This design was run with modified .lib files in place of the original ASAP7 PDK's. Gate delays, capacitances and power were changed (see the excerpt below), so these are not the results of the original ASAP7. The PDK's .lef, .gds and wire RC files are unchanged.

**src/rtl/crc_pkg.sv**
```systemverilog
// Shared CRC definitions: receiver FSM state encoding and default generator/seed.
// Used by the serial CRC core and by frame-level generator/verifier blocks.
package crc_pkg;

    typedef enum logic [1:0] {
        S_IDLE = 2'd0,
        S_RECV = 2'd1,
        S_HOLD = 2'd2
    } state_t;

    // x^4 + x + 1 with the implicit MSB written out; seed of all zeros.
    localparam logic [4:0] POLY_DEF = 5'b10011;
    localparam logic [3:0] SEED_DEF = 4'b0000;

endpackage

```
**src/rtl/crc_serial_core.sv**
```systemverilog
// Bit-serial MSB-first CRC register (Galois form) with synchronous clear to SEED.
// Holds its value whenever enable is low, so the residue can be read after the last bit.
module crc_serial_core #(
    parameter int                   CRC_WIDTH = 4,
    parameter logic [CRC_WIDTH:0]   POLY      = crc_pkg::POLY_DEF,
    parameter logic [CRC_WIDTH-1:0] SEED      = crc_pkg::SEED_DEF
) (
    input  logic                 clk,
    input  logic                 rst_n,
    input  logic                 clear,
    input  logic                 enable,
    input  logic                 bit_in,
    output logic [CRC_WIDTH-1:0] crc
);

    logic [CRC_WIDTH-1:0] r_crc;
    logic                 w_fb;
    logic [CRC_WIDTH-1:0] w_crc_next;

    assign w_fb       = bit_in ^ r_crc[CRC_WIDTH-1];
    assign w_crc_next = (r_crc << 1) ^ (w_fb ? POLY[CRC_WIDTH-1:0] : '0);

    // clear wins over enable so an aborting frame_start reseeds cleanly.
    always_ff @(posedge clk or negedge rst_n) begin
        if (!rst_n) begin
            r_crc <= SEED;
        end else if (clear) begin
            r_crc <= SEED;
        end else if (enable) begin
            r_crc <= w_crc_next;
        end
    end

    assign crc = r_crc;

endmodule

```
**src/rtl/crc_frame_rx.sv**
```systemverilog
// Serial frame receiver: payload then CRC, MSB first; result held until out_ready.
// Optional error counter enabled by defining CRC_FRAME_RX_ERR_CNT_EN.
module crc_frame_rx
    import crc_pkg::*;
#(
    parameter int                   DATA_WIDTH = 12,
    parameter int                   CRC_WIDTH  = 4,
    parameter logic [CRC_WIDTH:0]   POLY       = POLY_DEF,
    parameter logic [CRC_WIDTH-1:0] SEED       = SEED_DEF
) (
    input  logic                  clk,
    input  logic                  rst_n,
    input  logic                  frame_start,
    input  logic                  bit_in,
    input  logic                  bit_valid,
    output logic [DATA_WIDTH-1:0] data_out,
    output logic                  crc_ok,
    output logic                  out_valid,
    input  logic                  out_ready,
    output logic                  busy,
    output logic                  rx_drop,
    output logic [1:0]            o_dbg_state
`ifdef CRC_FRAME_RX_ERR_CNT_EN
    ,
    output logic [7:0]            err_count
`endif
);

    localparam int FRAME_BITS = DATA_WIDTH + CRC_WIDTH;
    localparam int CNT_W      = $clog2(FRAME_BITS + 1);

    state_t                  r_state, w_state_next;
    logic [CNT_W-1:0]        r_cnt;
    logic [FRAME_BITS-1:0]   r_shift;
    logic                    r_drop;
    logic [CRC_WIDTH-1:0]    w_crc;
    logic                    w_init;
    logic                    w_accept;
    logic                    w_drop;

    crc_serial_core #(
        .CRC_WIDTH (CRC_WIDTH),
        .POLY      (POLY),
        .SEED      (SEED)
    ) u_core (
        .clk    (clk),
        .rst_n  (rst_n),
        .clear  (w_init),
        .enable (w_accept),
        .bit_in (bit_in),
        .crc    (w_crc)
    );

    always_ff @(posedge clk or negedge rst_n) begin
        if (!rst_n) r_state <= S_IDLE;
        else        r_state <= w_state_next;
    end

    // frame_start always outranks bit_valid; the counter guard keeps it from wrapping.
    always_comb begin
        w_state_next = r_state;
        w_init       = 1'b0;
        w_accept     = 1'b0;
        w_drop       = 1'b0;
        case (r_state)
            S_IDLE: begin
                if (frame_start) begin
                    w_init       = 1'b1;
                    w_state_next = S_RECV;
                end
            end
            S_RECV: begin
                if (frame_start) begin
                    w_init = 1'b1;
                    w_drop = 1'b1;
                end else if (bit_valid && r_cnt != '0) begin
                    w_accept = 1'b1;
                    if (r_cnt == CNT_W'(1)) w_state_next = S_HOLD;
                end
            end
            S_HOLD: begin
                w_drop = frame_start | bit_valid;
                if (out_ready) w_state_next = S_IDLE;
            end
            default: w_state_next = S_IDLE;
        endcase
    end

    always_ff @(posedge clk or negedge rst_n) begin
        if (!rst_n) begin
            r_cnt   <= '0;
            r_shift <= '0;
            r_drop  <= 1'b0;
        end else begin
            r_drop <= w_drop;
            if (w_init) begin
                r_cnt   <= CNT_W'(FRAME_BITS);
                r_shift <= '0;
            end else if (w_accept) begin
                r_cnt   <= r_cnt - CNT_W'(1);
                r_shift <= {r_shift[FRAME_BITS-2:0], bit_in};
            end
        end
    end

    // Shift register and CRC are frozen in S_HOLD, so outputs stay stable there.
    assign out_valid   = (r_state == S_HOLD);
    assign busy        = (r_state != S_IDLE);
    assign data_out    = r_shift[FRAME_BITS-1:CRC_WIDTH];
    assign crc_ok      = out_valid && (w_crc == '0);
    assign rx_drop     = r_drop;
    assign o_dbg_state = r_state;

`ifdef CRC_FRAME_RX_ERR_CNT_EN
    logic       r_was_hold;
    logic [7:0] r_err_count;

    // Counts a bad frame on the first cycle of S_HOLD, when the residue is final.
    always_ff @(posedge clk or negedge rst_n) begin
        if (!rst_n) begin
            r_was_hold  <= 1'b0;
            r_err_count <= '0;
        end else begin
            r_was_hold <= out_valid;
            if (out_valid && !r_was_hold && !crc_ok && r_err_count != 8'hFF)
                r_err_count <= r_err_count + 8'd1;
        end
    end

    assign err_count = r_err_count;
`endif

endmodule

```
**config.mk**
```make
export PLATFORM = asap7
export DESIGN_NAME = crc_frame_rx
export DESIGN_NICKNAME = d
export VERILOG_FILES = /design/src/rtl/crc_pkg.sv /design/src/rtl/crc_serial_core.sv /design/src/rtl/crc_frame_rx.sv
export SDC_FILE = /design/constraint.sdc
export NUM_CORES = 1
export LEC_CHECK = 0
export ABC_AREA = 1
export BC_NLDM_LIB_FILES = /design/modified/asap7sc7p5t_AO_RVT_FF_nldm_211120.lib /design/modified/asap7sc7p5t_INVBUF_RVT_FF_nldm_220122.lib /design/modified/asap7sc7p5t_OA_RVT_FF_nldm_211120.lib /design/modified/asap7sc7p5t_SIMPLE_RVT_FF_nldm_211120.lib /design/modified/asap7sc7p5t_SEQ_RVT_FF_nldm_220123.lib
export BUFFER_PORTS_ARGS = -buffer_cell BUFx2_ASAP7_75t_R
export CAP_MARGIN = 15
export CELL_PAD_IN_SITES_DETAIL_PLACEMENT = 1
export CELL_PAD_IN_SITES_GLOBAL_PLACEMENT = 2
export CORE_UTILIZATION = 42
export CORNER = BC
export CTS_CLUSTER_DIAMETER = 40
export DETAILED_ROUTE_END_ITERATION = 12
export GPL_TIMING_DRIVEN = 0
export MAX_ROUTING_LAYER = M5
export PLACE_DENSITY_LB_ADDON = 0.15
export SLEW_MARGIN = 20
export SYNTH_ARGS = -nofsm -noshare
export SYNTH_HDL_FRONTEND = slang
export SYNTH_SLANG_ARGS = --single-unit
```
**constraint.sdc**
```tcl
# times in ps, capacitances in fF
create_clock -name clk -period 250 [get_ports clk]
set_input_delay 50 -clock clk [delete_from_list [all_inputs] [get_ports clk]]
set_output_delay 50 -clock clk [all_outputs]
set_load 0.5 [all_outputs]
```
**asap7_excerpts/config.mk**
```make
# Some lines of asap7/config.mk
# A value set with ?= is a default, which the design's own settings replace.
export DONT_USE_CELLS          = *x1p*_ASAP7* *xp*_ASAP7*
export DONT_USE_CELLS          += SDF* ICG*
export IO_PLACER_H             ?= M4
export IO_PLACER_V             ?= M5
export MIN_ROUTING_LAYER       ?= M2
export MIN_CLK_ROUTING_LAYER   ?= M4
export MAX_ROUTING_LAYER       ?= M7
```
**asap7_excerpts/tech.lef**
```lef
# Some lines of asap7/lef/asap7_tech_1x_201209.lef
LAYER M1
  TYPE ROUTING ;
  DIRECTION VERTICAL ;
  PITCH 0.036 ;
  WIDTH 0.018 ;
END M1
LAYER M2
  TYPE ROUTING ;
  DIRECTION HORIZONTAL ;
  WIDTH 0.018 ;
  PITCH 0.045 0.036 ;
END M2
LAYER M3
  TYPE ROUTING ;
  DIRECTION VERTICAL ;
  PITCH 0.036 ;
  WIDTH 0.018 ;
END M3
LAYER M4
  TYPE ROUTING ;
  DIRECTION HORIZONTAL ;
  PITCH 0.048 ;
  WIDTH 0.024 ;
END M4
LAYER M5
  TYPE ROUTING ;
  DIRECTION VERTICAL ;
  PITCH 0.048 ;
  WIDTH 0.024 ;
END M5
LAYER M6
  TYPE ROUTING ;
  DIRECTION HORIZONTAL ;
  PITCH 0.064 ;
  WIDTH 0.032 ;
END M6
LAYER M7
  TYPE ROUTING ;
  DIRECTION VERTICAL ;
  PITCH 0.064 ;
  WIDTH 0.032 ;
  TYPE ROUTING ;
  DIRECTION VERTICAL ;
END M7
# Some lines of asap7/lef/asap7sc7p5t_28_R_1x_220121a.lef
SITE asap7sc7p5t
  CLASS CORE ;
  SIZE 0.054 BY 0.270 ;
END asap7sc7p5t
```
**asap7_excerpts/setRC.tcl**
```tcl
# Some lines of asap7/setRC.tcl
# kohm/um and fF/um, for estimates until the routed wires are extracted.
set_layer_rc -layer M2 -resistance 4.62311E-02 -capacitance 1.84542E-01
set_layer_rc -layer M3 -resistance 3.63251E-02 -capacitance 1.53955E-01
set_layer_rc -layer M4 -resistance 2.03083E-02 -capacitance 1.89434E-01
set_layer_rc -layer M5 -resistance 1.93005E-02 -capacitance 1.71593E-01
set_layer_rc -layer M6 -resistance 1.18619E-02 -capacitance 1.76146E-01
set_layer_rc -layer M7 -resistance 1.25311E-02 -capacitance 1.47030E-01
set_wire_rc -signal -resistance 3.23151E-02 -capacitance 1.73323E-01
set_wire_rc -clock -resistance 5.13971E-02 -capacitance 1.44549E-01
```
**asap7_excerpts/modified/cells.lib**
```liberty
/* modified .lib: these are not the original PDK's values */
/* An excerpt, not the whole library; the values are the modified ones that the flow read. Cells:
   for some kinds of gate, the type with the most total area after synthesis of run 1. It also
   covers part of the worst setup path after layout of run 1. Delay tables are given for some arcs
   of that path, cut to the rows and columns near its slews and loads. The other tables are samples,
   cut to their first index points. Units and nominal conditions, the same in each file, are given
   once. Everything else is left out. */
/* /design/modified/asap7sc7p5t_AO_RVT_FF_nldm_211120.lib (modified) */
library (asap7sc7p5t_AO_RVT_FF_nldm_211120) {
  delay_model : table_lookup;
  capacitive_load_unit (1,ff);
  leakage_power_unit : "1pW";
  time_unit : "1ps";
  voltage_unit : "1V";
  nom_voltage : 0.77;
  lu_table_template (delay_template_7x7_x1) {
    variable_1 : input_net_transition;
    variable_2 : total_output_net_capacitance;
  }
  cell (AO21x1_ASAP7_75t_R) {
    area : 0.08748;
    leakage_power () {
      value : 44.2882;
    }
    pin (Y) {
      direction : output;
      function : "(A1 * A2) + (B)";
      timing () {
        related_pin : "A1";
        timing_sense : positive_unate;
        timing_type : combinational;
        cell_rise (delay_template_7x7_x1) {
          index_1 ("5, 10, 20");
          index_2 ("0.72, 1.44");
          values ( \
            "9.10607, 10.7859", \
            "9.75446, 11.4371", \
            "10.828, 12.5414" \
          );
        }
      }
    }
    pin (A1) {
      direction : input;
      capacitance : 0.905212;
    }
    pin (A2) {
      direction : input;
      capacitance : 0.925893;
    }
    pin (B) {
      direction : input;
      capacitance : 0.926316;
    }
  }
}
/* /design/modified/asap7sc7p5t_INVBUF_RVT_FF_nldm_220122.lib (modified) */
library (asap7sc7p5t_INVBUF_RVT_FF_nldm_211120) {
  lu_table_template (delay_template_7x7_x1) {
    variable_1 : input_net_transition;
    variable_2 : total_output_net_capacitance;
  }
  cell (BUFx2_ASAP7_75t_R) {
    area : 0.0729;
    leakage_power () {
      value : 45.2289;
    }
    pin (Y) {
      direction : output;
      function : "A";
      timing () {
        related_pin : "A";
        timing_sense : positive_unate;
        timing_type : combinational;
        cell_rise (delay_template_7x7_x1) {
          index_1 ("5, 10, 20");
          index_2 ("1.44, 2.88, 5.76");
          values ( \
            "10.5231, 12.4196, 15.7825", \
            "11.7875, 13.6792, 17.0441", \
            "14.0283, 15.9082, 19.2646" \
          );
        }
      }
    }
    pin (A) {
      direction : input;
      capacitance : 0.848252;
    }
  }
  cell (BUFx3_ASAP7_75t_R) {
    area : 0.08748;
    pin (Y) {
      direction : output;
      function : "A";
      timing () {
        related_pin : "A";
        timing_sense : positive_unate;
        timing_type : combinational;
        cell_fall (delay_template_7x7_x1) {
          index_1 ("10, 20, 40");
          index_2 ("11.52, 23.04, 46.08");
          values ( \
            "18.7862, 26.2399, 40.9219", \
            "21.3269, 28.7746, 43.4411", \
            "25.3673, 32.8503, 47.5246" \
          );
        }
      }
    }
    pin (A) {
      direction : input;
      capacitance : 1.01946;
    }
  }
  cell (INVx1_ASAP7_75t_R) {
    area : 0.04374;
    leakage_power () {
      value : 19.2436;
    }
    pin (Y) {
      direction : output;
      function : "!A";
      timing () {
        related_pin : "A";
        timing_sense : negative_unate;
        timing_type : combinational;
        cell_rise (delay_template_7x7_x1) {
          index_1 ("5, 10, 20");
          index_2 ("1.44, 2.88, 5.76, 11.52");
          values ( \
            "6.89237, 10.6104, 17.9438, 32.6027", \
            "8.50924, 12.2106, 19.5822, 34.2114", \
            "11.208, 15.5921, 22.9676, 37.5503" \
          );
        }
      }
    }
    pin (A) {
      direction : input;
      capacitance : 0.711065;
    }
  }
}
/* /design/modified/asap7sc7p5t_OA_RVT_FF_nldm_211120.lib (modified) */
library (asap7sc7p5t_OA_RVT_FF_nldm_211120) {
  lu_table_template (delay_template_7x7_x1) {
    variable_1 : input_net_transition;
    variable_2 : total_output_net_capacitance;
  }
  cell (OAI21x1_ASAP7_75t_R) {
    area : 0.11664;
    leakage_power () {
      value : 51.2818;
    }
    pin (Y) {
      direction : output;
      function : "(!A1 * !A2) + (!B)";
      timing () {
        related_pin : "A1";
        timing_sense : negative_unate;
        timing_type : combinational;
        cell_rise (delay_template_7x7_x1) {
          index_1 ("5, 10");
          index_2 ("0.72, 1.44");
          values ( \
            "4.87942, 6.10563", \
            "5.84289, 7.04986" \
          );
        }
      }
    }
    pin (A1) {
      direction : input;
      capacitance : 1.26399;
    }
    pin (A2) {
      direction : input;
      capacitance : 1.1005;
    }
    pin (B) {
      direction : input;
      capacitance : 1.40647;
    }
  }
}
/* /design/modified/asap7sc7p5t_SIMPLE_RVT_FF_nldm_211120.lib (modified) */
library (asap7sc7p5t_SIMPLE_RVT_FF_nldm_250407) {
  lu_table_template (delay_template_7x7) {
    variable_1 : input_net_transition;
    variable_2 : total_output_net_capacitance;
  }
  power_lut_template (power_template_7x7) {
    variable_1 : input_transition_time;
    variable_2 : total_output_net_capacitance;
  }
  cell (AND2x2_ASAP7_75t_R) {
    area : 0.08748;
    cell_leakage_power : 78.595;
    leakage_power () {
      value : 78.595;
    }
    pin (Y) {
      direction : output;
      function : "(A * B)";
      internal_power () {
        related_pin : "B";
        rise_power (power_template_7x7) {
          index_1 ("5, 10");
          index_2 ("1.44, 2.88, 5.76");
          values ( \
            "0.646771, 0.668369, 0.689157", \
            "0.636991, 0.65587, 0.678761" \
          );
        }
      }
    }
    pin (A) {
      direction : input;
      capacitance : 0.695598;
    }
    pin (B) {
      direction : input;
      capacitance : 0.709724;
    }
  }
  cell (AND5x1_ASAP7_75t_R) {
    area : 0.11664;
    pin (Y) {
      direction : output;
      function : "(A * B * C * D * E)";
      timing () {
        related_pin : "B";
        timing_sense : positive_unate;
        timing_type : combinational;
        cell_rise (delay_template_7x7) {
          index_1 ("5, 10");
          index_2 ("5.76, 11.52, 23.04");
          values ( \
            "21.466, 29.9132, 46.0611", \
            "21.9841, 30.4222, 46.5663" \
          );
        }
      }
    }
    pin (A) {
      direction : input;
      capacitance : 0.695911;
    }
    pin (B) {
      direction : input;
      capacitance : 0.640878;
    }
    pin (C) {
      direction : input;
      capacitance : 0.63914;
    }
    pin (D) {
      direction : input;
      capacitance : 0.638744;
    }
    pin (E) {
      direction : input;
      capacitance : 0.689298;
    }
  }
  cell (NAND2x1_ASAP7_75t_R) {
    area : 0.08748;
    cell_leakage_power : 59.1485;
    leakage_power () {
      value : 59.1485;
    }
    pin (Y) {
      direction : output;
      function : "(!A) + (!B)";
      timing () {
        related_pin : "A";
        timing_sense : negative_unate;
        timing_type : combinational;
        cell_rise (delay_template_7x7) {
          index_1 ("5, 10, 20");
          index_2 ("0.72, 1.44");
          values ( \
            "4.80806, 6.04946", \
            "5.82427, 7.07308", \
            "7.62247, 9.10836" \
          );
        }
      }
      internal_power () {
        related_pin : "B";
        rise_power (power_template_7x7) {
          index_1 ("5, 10, 20");
          index_2 ("0.72, 1.44, 2.88");
          values ( \
            "0.375538, 0.410585, 0.442652", \
            "0.342513, 0.37292, 0.408287", \
            "0.330838, 0.349028, 0.373432" \
          );
        }
      }
    }
    pin (A) {
      direction : input;
      capacitance : 1.15451;
    }
    pin (B) {
      direction : input;
      capacitance : 1.15619;
    }
  }
  cell (NOR2x1_ASAP7_75t_R) {
    area : 0.08748;
    cell_leakage_power : 42.6618;
    leakage_power () {
      value : 42.6618;
    }
    pin (Y) {
      direction : output;
      function : "(!A * !B)";
      timing () {
        related_pin : "A";
        timing_sense : negative_unate;
        timing_type : combinational;
        cell_rise (delay_template_7x7) {
          index_1 ("5, 10");
          index_2 ("0.72, 1.44");
          values ( \
            "6.79579, 8.68784", \
            "8.01646, 9.9689" \
          );
        }
      }
    }
    pin (A) {
      direction : input;
      capacitance : 1.08944;
    }
    pin (B) {
      direction : input;
      capacitance : 1.10419;
    }
  }
  cell (TIEHIx1_ASAP7_75t_R) {
    area : 0.04374;
    cell_leakage_power : 0.432423;
    leakage_power () {
      value : 0.432423;
    }
    pin (H) {
      direction : output;
      function : "1";
    }
  }
  cell (XOR2x2_ASAP7_75t_R) {
    area : 0.16038;
    cell_leakage_power : 78.86;
    leakage_power () {
      value : 78.86;
    }
    pin (Y) {
      direction : output;
      function : "(A * !B) + (!A * B)";
      timing () {
        related_pin : "A";
        timing_sense : non_unate;
        timing_type : combinational;
        cell_rise (delay_template_7x7) {
          index_1 ("5, 10, 20");
          index_2 ("1.44, 2.88");
          values ( \
            "17.1338, 19.0513", \
            "18.2221, 20.1427", \
            "20.1149, 22.0372" \
          );
        }
      }
    }
    pin (A) {
      direction : input;
      capacitance : 1.2647;
    }
    pin (B) {
      direction : input;
      capacitance : 1.37381;
    }
  }
}
/* /design/modified/asap7sc7p5t_SEQ_RVT_FF_nldm_220123.lib (modified) */
library (asap7sc7p5t_SEQ_RVT_FF_nldm_220123) {
  lu_table_template (delay_template_7x7) {
    variable_1 : input_net_transition;
    variable_2 : total_output_net_capacitance;
  }
  power_lut_template (passive_power_template_7x1) {
    variable_1 : input_transition_time;
  }
  cell (DFFASRHQNx1_ASAP7_75t_R) {
    area : 0.37908;
    leakage_power () {
      value : 146.817;
    }
    pin (QN) {
      direction : output;
      function : "IQN";
      timing () {
        related_pin : "CLK";
        timing_sense : non_unate;
        timing_type : rising_edge;
        cell_fall (delay_template_7x7) {
          index_1 ("10, 20, 40");
          index_2 ("1.44, 2.88");
          values ( \
            "30.2241, 34.772", \
            "32.2372, 36.7914", \
            "35.2229, 39.7704" \
          );
        }
      }
    }
    pin (CLK) {
      direction : input;
      capacitance : 0.503152;
      internal_power () {
        when : "(!D * !RESETN * !SETN * !QN)";
        rise_power (passive_power_template_7x1) {
          index_1 ("5, 10, 20");
          values ( \
            "0.62886, 0.619761, 0.610947" \
          );
        }
      }
    }
    pin (D) {
      direction : input;
      capacitance : 0.623429;
    }
    pin (RESETN) {
      direction : input;
      capacitance : 0.802909;
    }
    pin (SETN) {
      direction : input;
      capacitance : 1.16446;
    }
    ff (IQN,IQNN) {
      clear : "!SETN";
      clocked_on : "CLK";
      next_state : "!D";
      preset : "!RESETN";
    }
  }
}
```
(results with the modified .lib)
Yosys cells after proc, flatten, opt, wreduce, memory -nomap -nowiden
Cells that the tools add are included.
W data, S select, Z words.

cells by class
  add/sub/neg operators = 1
  eq/ne operators = 8
  multiplexer cells = 19
  bitwise operators = 3
  reductions and logical operators = 9

operators with widths
  kind                   number
  $mux W16               2
  $mux W2                6
  $mux W5                2
  $mux W4                2
  $ne A2 B2 Y1 const B   4
  $pmux W2 S3            1
  $eq A5 B1 Y1 const B   1
  $mux W1                5
  $reduce_and A5 Y1      1
  $reduce_bool A5 Y1     1
  $sub A5 B1 Y5 const B  1
  $logic_not A4 Y1       1
  $reduce_bool A2 Y1     2
  $xor A4 B4 Y4          1
  $eq A2 B1 Y1 const B   1
  $eq A2 B2 Y1 const B   1
  $logic_and A1 B1 Y1    2
  $logic_not A2 Y1       1
  $ne A2 B1 Y1 const B   1
  $pmux W1 S2            1
  $reduce_or A2 Y1       1
  $or A1 B1 Y1           1
  $xor A1 B1 Y1          1

storage, ports and cells
  register bits = 28
  output and inout port bits = 18
  logic and storage cells = 45

Depth between registers and ports, before layout
Gate-level depths: netlist of run 1.

  word-level depth = 7
  gate-level depth with buffers = 7
  depth with buffers taken out = 6

Hierarchy
From an unflattened synthesis of run 1, not the netlist that was laid out.

unflattened totals
  cells, all modules = 184
  area total of the unflattened synthesis = 24.699 sq um

modules (own cells, without submodules)
  module           instances  cells each  area an instance (sq um)  sequential area each (sq um)
  crc_frame_rx     1          159         21.360                    9.098
  crc_serial_core  1          25          3.339                     1.516

Worst setup path after synthesis of run 1
Ideal clock, no wire load.

  kind = register to output
  from = reg r_state[1], in the netlist o_dbg_state[1]
  to = out crc_ok
  data arrival time = 88.5 ps
  slack = 111.5 ps
  cell stages (with the launch flop) = 5
  buffers on the path = 1
  cell sequence = DFFASRHQNx1 > BUFx3 > INVx1 > AND2x2 > AND5x1

between the ends
  word-level cells in the longest chain between the ends = 2

RTL lines
  what                    RTL line             source
  from (decl)             crc_frame_rx.sv:32   state_t r_state, w_state_next;
  from (signal assigned)  crc_frame_rx.sv:56   else r_state <= w_state_next;
  $eq A2 B2 Y1            crc_frame_rx.sv:107  assign out_valid = (r_state == S_HOLD);
  net out_valid           crc_frame_rx.sv:18   output logic out_valid,
  $logic_and A1 B1 Y1     crc_frame_rx.sv:110  assign crc_ok = out_valid && (w_crc == '0);
  to (decl)               crc_frame_rx.sv:17   output logic crc_ok,

The timed path passes the listed nets, and every way through them passes these cells.

Worst setup path in the final report of run 1
  from = reg r_state[1], in the netlist o_dbg_state[1]
  to = out crc_ok

between the ends
  word-level cells in the longest chain between the ends = 2

RTL lines
  what                 RTL line
  $eq A2 B2 Y1         crc_frame_rx.sv:107
  $logic_and A1 B1 Y1  crc_frame_rx.sv:110

No other way between the ends.

Use of the excerpt's cells after synthesis of run 1
instances and area
  cell type         number  total area (sq um)
  DFFASRHQNx1       28      10.614
  NAND2x1           43      3.762
  AND2x2            28      2.449
  BUFx2             14      1.021
  INVx1             22      0.962
  AO21x1            8       0.700
  OAI21x1           5       0.583
  XOR2x2            3       0.481
  BUFx3             4       0.350
  NOR2x1            2       0.175
  AND5x1            1       0.117
  TIEHIx1           1       0.044
  other types (10)  42      6.036
  all cells         201     27.294

Worst setup path after layout of run 1, arc by arc
Extracted parasitics: loads include the wires, and delays are computed at the effective capacitance, not at the whole load.

launch
  kind = register to output
  launch clock arrival = 31.9 ps

arcs
  cell type    arc        edge in and out  input wire delay (ps)  slew at the input (ps)  fanout  load capacitance (fF)  cell delay (ps)
  DFFASRHQNx1  CLK to QN  rise to fall     0.0                    28.2                    2       2.42                   36.4
  BUFx3        A to Y     fall to fall     0.2                    18.0                    10      11.54                  20.0
  INVx1        A to Y     fall to rise     0.9                    19.8                    4       3.63                   17.4
  AND2x2       A to Y     rise to rise     0.2                    25.0                    3       2.96                   10.9
  AND5x1       B to Y     rise to rise     0.2                    7.3                     1       1.24                   15.0
  BUFx2        A to Y     rise to rise     0.2                    8.0                     1       0.68                   10.3

at the end point
  data arrival time = 143.8 ps
  required time = 200.0 ps
  slack = 56.2 ps

(results with the modified .lib)
==> impl_metrics.yaml, run 1 <==
outcome:
  result_of_the_run: "finished, final reports clean"
clocking:
  tritoncts_clock_tree: "built"
  hold_buffers: 0
  clkSinkCount: 28
  cts-resized-gates: 0
  clock_tree.root_cell: "BUFx2_ASAP7_75t_R"
  cts.path.max_buffers: 2
  cts_post_setup_buffers_inserted: 0
  clk_pin_slew_ps: 30
  cts_inserted_buffers: 3
  htreeDepth: 1
  clk-insertion-delay-late_ps: 32
power_and_ir_drop:
  cell_internal_pwr_w: 0.000779
  net-switching-power_w: 0.000452
  power-per-cell-area_nw_per_um2: 38400
  ir_drop_v: 0.00661
  p_leak_nw: 12.8
  comb_power_share: 0.551
  pwr-share-seq: 0.392
  clock_share_of_power: 0.057
  power.share.switching: 0.367
synthesis:
  synth_simple_gate_area_frac: 0.429
  synth_cells: 201
  synth-xor-area-share: 0.0235
  synth_top_cell_area_share: 0.389
  synth_cell_area_um2: 27.3
  synth-adder-area-share: 0
  synth_area_leader_cell: "DFFASRHQNx1_ASAP7_75t_R"
  synth_compound_area_frac: 0.0598
  synth.ff_latch_count: 28
  yosys-top-cells-area: "DFFASRHQNx1_ASAP7_75t_R (39%), NAND2x1_ASAP7_75t_R (14%), NAND3x1_ASAP7_75t_R (11%)"
  average_instance_area_after_synthesis_um2: 0.136
  ys_warn_count: 1
  yosys.cell_types.count: 22
  sequential_to_total_area_share_from_yosys_stat: 0.389
  synth_comb_area_leader: "simple AND/OR/NAND/NOR gates"
global_route:
  first_pass_grt_wire_length_um: 772
  overflow: 0
  first_global_vias: 1726
  grt_use_total: 0.0772
  grt_max_degree: 29
timing:
  finalWorstPathRequiredPeriod_ps: 194
  maxClockFrequency_mhz: 5160
  finalCritPeriodShare: 0.775
  max_slew_margin: 0.748
  setup_viol: 0
  finalHoldViolCount: 0
  clk_skew_ps: 2.90
  tightestPinTransition_ps: 80.8
  grt_setup_unrepaired: "no"
  setup-tns-final_ps: 0
  final-max-slew-violation-count: 0
floorplanning:
  overall_die_area_um2: 101
  number_of_i_o_pins: 24
  die_x_um: 10.1
  die_h_um: 10.1
  initial_utilization: 0.436
  floorplan.core_area_um2: 62.6
  placement_rows: 29
routing:
  m3RoutedLength_um: 232
  wirelength_m2_um: 193
  route.vias.total: 1655
  routed_wl_um: 456
  wl_m4_um: 18
  drtIter0Drc: 27
  total_iterations_of_the_first_detailed_routing_run: 2
  antenna_violating_nets_post_route: 0
  via_per_inst: 5.30
  remaining_drc_errors: 0
  route.detailed.wl_per_inst_um: 1.46
finish:
  final-seq-area_um2: 10.6
  fillers: 461
  antenna_cells_inserted: 0
  multi_input_area_um2: 14.0
  stdcell_count: 312
  postLayoutCoreUtil: 0.512
  area_delta_synth_final_pct: 17.5
  num-nets-final: 262
  layout-drive-gt1-share: 0.366
min_path:
  holdCritPathClass: "input port to asynchronous set/reset pin"
critical_path:
  cpLargestDelayFamily: "buffers and inverters"
  chain_of_cells_forming_the_critical_path: "BUFx3 > INVx1 > AND2x2 > AND5x1 > BUFx2"
  critical_path.startpoint_type: "flop"
  timing.critical_path.slowest_cell_delay_ps: 36
  worst-path-max-fanout: 10
  timing.setup.critical_path_class: "flop to output pin"
  end_kind: "output pin"
  cp_data_arrival_time_ps: 144
  cpMaxStageDelayCell: "DFFASRHQNx1_ASAP7_75t_R"
  crit_buf_inv: 3
  critical_path_rt_ps: 200
placement:
  placedCellCount: 309
  globalplace.congestion: 0.557
  numPortBuffers: 23
  hpwlAfterDp_um: 347
flow_run:
  max_cap_violations: 0
final timing paths:
kind                                     start             to  slack [ps]  cells past startpoint
worst min register to register   u_core.crc[1]  u_core.crc[2]          36                      2
worst max register to register  o_dbg_state[0]  u_core.crc[3]         107                      7
worst max-delay path            o_dbg_state[1]         crc_ok          56                      5
min in group clk                     bit_valid        rx_drop          30                      2
worst min-delay path                     rst_n     r_shift[1]          29                      1
max in group asynchronous                rst_n       r_cnt[3]         201                      1
layout by cell type, fill, tap and decap left out, types with 3 or more instances in the layout:
cell,count
DFFASRHQNx1_ASAP7_75t_R,28
AND2x2_ASAP7_75t_R,28
AO21x1_ASAP7_75t_R,8
TIEHIx1_ASAP7_75t_R,28
OAI21x1_ASAP7_75t_R,5
NAND3x1_ASAP7_75t_R,19
NAND2x2_ASAP7_75t_R,11
XOR2x2_ASAP7_75t_R,3
INVx1_ASAP7_75t_R,22
AND3x1_ASAP7_75t_R,4
BUFx2_ASAP7_75t_R,40
BUFx3_ASAP7_75t_R,4
NAND2x1_ASAP7_75t_R,43
layer usage:
layer | share of wire | track usage | vias to the layer above
M2 | 0.42 | 0.131 | 925
M7 | 0 | - | -
M6 | 0 | - | 0
M4 | 0.039 | 0.0142 | 14
M3 | 0.51 | 0.126 | 35
M1 | - | - | 681
M5 | 0.026 | 0.0165 | 0
stage by stage:
stage | worst slack [ps] | power [W] | hold WS [ps] | instance area (um2)
after global routing | 50.3 | 0.00127 | 28.9 | 32.1
after CTS | 55.2 | 0.00124 | 29.1 | 32.1
final | 56.2 | 0.00123 | 28.8 | 32.1
after detailed placement | 92.7 | 0.00118 | 35.5 | 31.8
after floorplan | 112 | 0.00109 | 34.0 | 28.5
after global placement | 93.8 | 0.00117 | 36.1 | 31.8
final cells by class:
class | instances | share of cell area
buffer | 19 | 0.0473
clock buffer | 3 | 0.00682
inverter | 24 | 0.0355
multi-input combinational | 129 | 0.436
sequential | 28 | 0.331
tap | 58 | 0.0528
tie | 28 | 0.0382
timing repair buffer | 23 | 0.0523
cells by family (layout without fill, tap and decap cells):
| family | count (synthesis) | after routing |
|---|---|---|
| AND/OR/NAND/NOR | 109 | 109 |
| buffers and inverters | 43 | 69 |
| flip-flops | 28 | 28 |
| AO/OA/AOI/OAI | 16 | 16 |
| XOR/XNOR | 4 | 4 |
| other | 1 | 28 |
power groups by stage:
stage | Clock (W) | Sequential, W | Combinational (W)
global route | 0.0000760 | 0.000485 | 0.000709
global placement | 0 | 0.000491 | 0.000681
finish | 0.0000706 | 0.000482 | 0.000678
detailed placement | 0 | 0.000492 | 0.000684
CTS | 0.0000733 | 0.000483 | 0.000685
floorplan | 0 | 0.000485 | 0.000601
state kept, by name, summed over array words and instances (netlist names):
signal and count:
r_cnt 5, o_dbg_state 2, r_shift 16, u_core.crc 4, rx_drop 1
cell usage after synthesis:
library cell and number:
BUFx2_ASAP7_75t_R 14, INVx5_ASAP7_75t_R 1, OAI22x1_ASAP7_75t_R 1, AO21x1_ASAP7_75t_R 8, AND3x1_ASAP7_75t_R 4, TIEHIx1_ASAP7_75t_R 1, NAND2x2_ASAP7_75t_R 11, OA21x2_ASAP7_75t_R 2
OAI21x1_ASAP7_75t_R 5, INVx1_ASAP7_75t_R 22, AND3x4_ASAP7_75t_R 1, BUFx6f_ASAP7_75t_R 1, NAND3x1_ASAP7_75t_R 19, AND2x2_ASAP7_75t_R 28, AND5x1_ASAP7_75t_R 1, BUFx3_ASAP7_75t_R 4
INVx3_ASAP7_75t_R 1, XOR2x2_ASAP7_75t_R 3, XNOR2x2_ASAP7_75t_R 1, NAND2x1_ASAP7_75t_R 43, DFFASRHQNx1_ASAP7_75t_R 28, NOR2x1_ASAP7_75t_R 2
(Power assumes the default switching activity.)
==> inputs of run 2 (changes only) <==
--- a/config.mk
+++ b/config.mk
@@ -11,7 +11,7 @@
 export CAP_MARGIN = 15
 export CELL_PAD_IN_SITES_DETAIL_PLACEMENT = 1
 export CELL_PAD_IN_SITES_GLOBAL_PLACEMENT = 2
-export CORE_UTILIZATION = 42
+export CORE_UTILIZATION = 39
 export CORNER = BC
 export CTS_CLUSTER_DIAMETER = 40
 export DETAILED_ROUTE_END_ITERATION = 12
==> constraint.sdc (replaced) <==
# times in ps, capacitances in fF
create_clock -name clk -period 190 [get_ports clk]
set_input_delay 38 -clock clk [delete_from_list [all_inputs] [get_ports clk]]
set_output_delay 38 -clock clk [all_outputs]
set_load 0.5 [all_outputs]
(results with the modified .lib)
==> run 2 against run 1 <==
  * Worst setup slack got worse by 50 ps
  * Global-route usage down 0.47 points
  * Total power up 31%
  * Critical path depth unchanged
  * Die area increased by 6.1%
  * Cell count rose by 0.64%
  * Clock skew grew 1.1 ps
  * Register-to-register slack lost 61 ps
  * Clock-buffer cell count did not move
  * First-iteration DRC count is 37% higher
  * Sequential share of layout area decreased by 0.060 points
==> impl_metrics.yaml, run 2 (same netlist as run 1, synthesis figures left out) <==
outcome:
  result_of_the_run: "finished, final reports clean"
global_route:
  first_global_vias: 1669
  first_pass_grt_wire_length_um: 776
  grt_use_total: 0.0725
  grt_max_degree: 29
  overflow: 0
critical_path:
  critical_path.startpoint_type: "flop"
  cpMaxStageDelayCell: "DFFASRHQNx1_ASAP7_75t_R"
  worst_r2r_endpoint: "r_shift[11]"
  timing.setup.critical_path_class: "flop to output pin"
  critical_path_rt_ps: 152
  critical_path.reg2reg.startpoint: "o_dbg_state[0]"
  chain_of_cells_forming_the_critical_path: "BUFx3 > INVx1 > AND2x2 > AND5x1 > BUFx2"
  cp_data_arrival_time_ps: 146
  worst-r2r-setup-slack_ps: 46
  crit_buf_inv: 3
  worst-r2r-cell-count: 7
  worst-path-max-fanout: 10
  cpLargestDelayFamily: "buffers and inverters"
  end_kind: "output pin"
  timing.critical_path.slowest_cell_delay_ps: 37
power_and_ir_drop:
  ir_drop_v: 0.00826
  comb_power_share: 0.552
  cell_internal_pwr_w: 0.00102
  pwr-share-seq: 0.391
  net-switching-power_w: 0.000593
  power-per-cell-area_nw_per_um2: 50300
  p_leak_nw: 12.8
  power.share.switching: 0.367
  clock_share_of_power: 0.057
flow_run:
  max_cap_violations: 0
timing:
  setup_viol: 0
  final-max-slew-violation-count: 0
  grt_setup_unrepaired: "no"
  maxClockFrequency_mhz: 5440
  clk_skew_ps: 3.96
  finalWorstPathRequiredPeriod_ps: 184
  finalCritPeriodShare: 0.967
  final_critical_path_setup_slack_ps: 6.30
  holdWs_ps: 17.6
  tightestPinTransition_ps: 77.2
  setup-tns-final_ps: 0
  max_slew_margin: 0.759
  finalHoldViolCount: 0
routing:
  routed_wl_um: 456
  antenna_violating_nets_post_route: 0
  route.detailed.wl_per_inst_um: 1.45
  wl_m4_um: 13
  route.vias.total: 1672
  total_iterations_of_the_first_detailed_routing_run: 3
  wirelength_m2_um: 204
  remaining_drc_errors: 0
  drtIter0Drc: 37
  m3RoutedLength_um: 218
  via_per_inst: 5.32
clocking:
  clk-insertion-delay-late_ps: 33
  cts-resized-gates: 0
  htreeDepth: 1
  cts_inserted_buffers: 3
  cts.path.max_buffers: 2
  hold_buffers: 0
  clkSinkCount: 28
  tritoncts_clock_tree: "built"
  cts_post_setup_buffers_inserted: 0
  clock_tree.root_cell: "BUFx2_ASAP7_75t_R"
  clk_pin_slew_ps: 27
finish:
  top_register: "r_shift"
  finalInstanceArea_um2: 32.1
  layout_common_cells: "NAND2x1_ASAP7_75t_R (43), BUFx2_ASAP7_75t_R (40), AND2x2_ASAP7_75t_R (28), DFFASRHQNx1_ASAP7_75t_R (28), TIEHIx1_ASAP7_75t_R (28)"
  antenna_cells_inserted: 0
  layout.cells.most_common: "NAND2x1_ASAP7_75t_R"
  largest_register_ff_count: 16
  fillers: 474
  layout-drive-gt1-share: 0.366
  area_delta_synth_final_pct: 17.7
  num-nets-final: 262
floorplanning:
  overall_die_area_um2: 107
  die_h_um: 10.4
  initial_utilization: 0.405
  floorplan.core_area_um2: 67.4
  die_x_um: 10.4
  placement_rows: 30
  number_of_i_o_pins: 24
placement:
  placed_area_um2: 31.9
  pre_cts_ws_ps: 43.9
  numPortBuffers: 23
  hpwlAfterDp_um: 335
  globalplace.congestion: 0.539
min_path:
  hold_start: "bit_valid"
  holdCritPathClass: "input port to flop"
  timing.hold.worst_path_depth: 2
  whs_endpoint: "rx_drop"
==> run 2: cell counts in the layout (fill, tap and decap cells not counted) <==
Identical to the previous run, type by type.
==> run 2: worst register-to-register path: stages, from the launching register on <==
cell                     delay [ps]
DFFASRHQNx1_ASAP7_75t_R          49
INVx5_ASAP7_75t_R                14
AND3x4_ASAP7_75t_R               15
INVx3_ASAP7_75t_R                 6
OAI21x1_ASAP7_75t_R              17
BUFx6f_ASAP7_75t_R               21
NAND2x1_ASAP7_75t_R               9
NAND2x2_ASAP7_75t_R               5
==> run 2: worst max path at each step <==
stage / from / end / slack, ps / cells after the start
after CTS: o_dbg_state[1] / crc_ok / 6 / 5
after global routing: o_dbg_state[1] / crc_ok / 0.2 / 5
after detailed placement: o_dbg_state[1] / crc_ok / 44 / 5
final: o_dbg_state[1] / crc_ok / 6 / 5
after floorplan: o_dbg_state[0] / r_cnt[0] / 61 / 7
after global placement: o_dbg_state[1] / crc_ok / 44 / 5
==> run 2: through the flow <==
step	utilization	instances	power (W)
after floorplan	-	228	0.00143
after global routing	0.477	314	0.00167
after global placement	0.474	311	0.00154
final	0.477	314	0.00162
after CTS	0.477	314	0.00163
after detailed placement	0.474	311	0.00155
==> run 2: area by class of cell <==
cell class	count	area, um2	area share
Multi-Input combinational cell	129	14.0	0.435
Tap cell	60	1.75	0.0545
Buffer	19	1.52	0.0472
Inverter	24	1.14	0.0354
Timing Repair Buffer	23	1.68	0.0522
Clock buffer	3	0.219	0.00681
Tie cell	28	1.22	0.0381
Sequential cell	28	10.6	0.330
==> run 2: power by group through the flow <==
| stage | Clock (W) | Sequential (W) | Combinational, W |
|---|---|---|---|
| 6_report | 0.0000918 | 0.000632 | 0.000893 |
| 5_1_grt | 0.0000992 | 0.000639 | 0.000933 |
| 4_1_cts | 0.0000954 | 0.000634 | 0.000903 |
| 3_5_place_dp | 0 | 0.000646 | 0.000900 |
| 3_3_place_gp | 0 | 0.000646 | 0.000898 |
| 2_1_floorplan | 0 | 0.000639 | 0.000791 |
==> run 2: per-layer routing <==
metal | global-route usage | vias up | share of wire
M7 | - | - | 0
M6 | - | 0 | 0
M5 | 0.0232 | 0 | 0.044
M4 | 0.00744 | 21 | 0.029
M3 | 0.112 | 47 | 0.48
M2 | 0.128 | 923 | 0.45
M1 | - | 681 | -
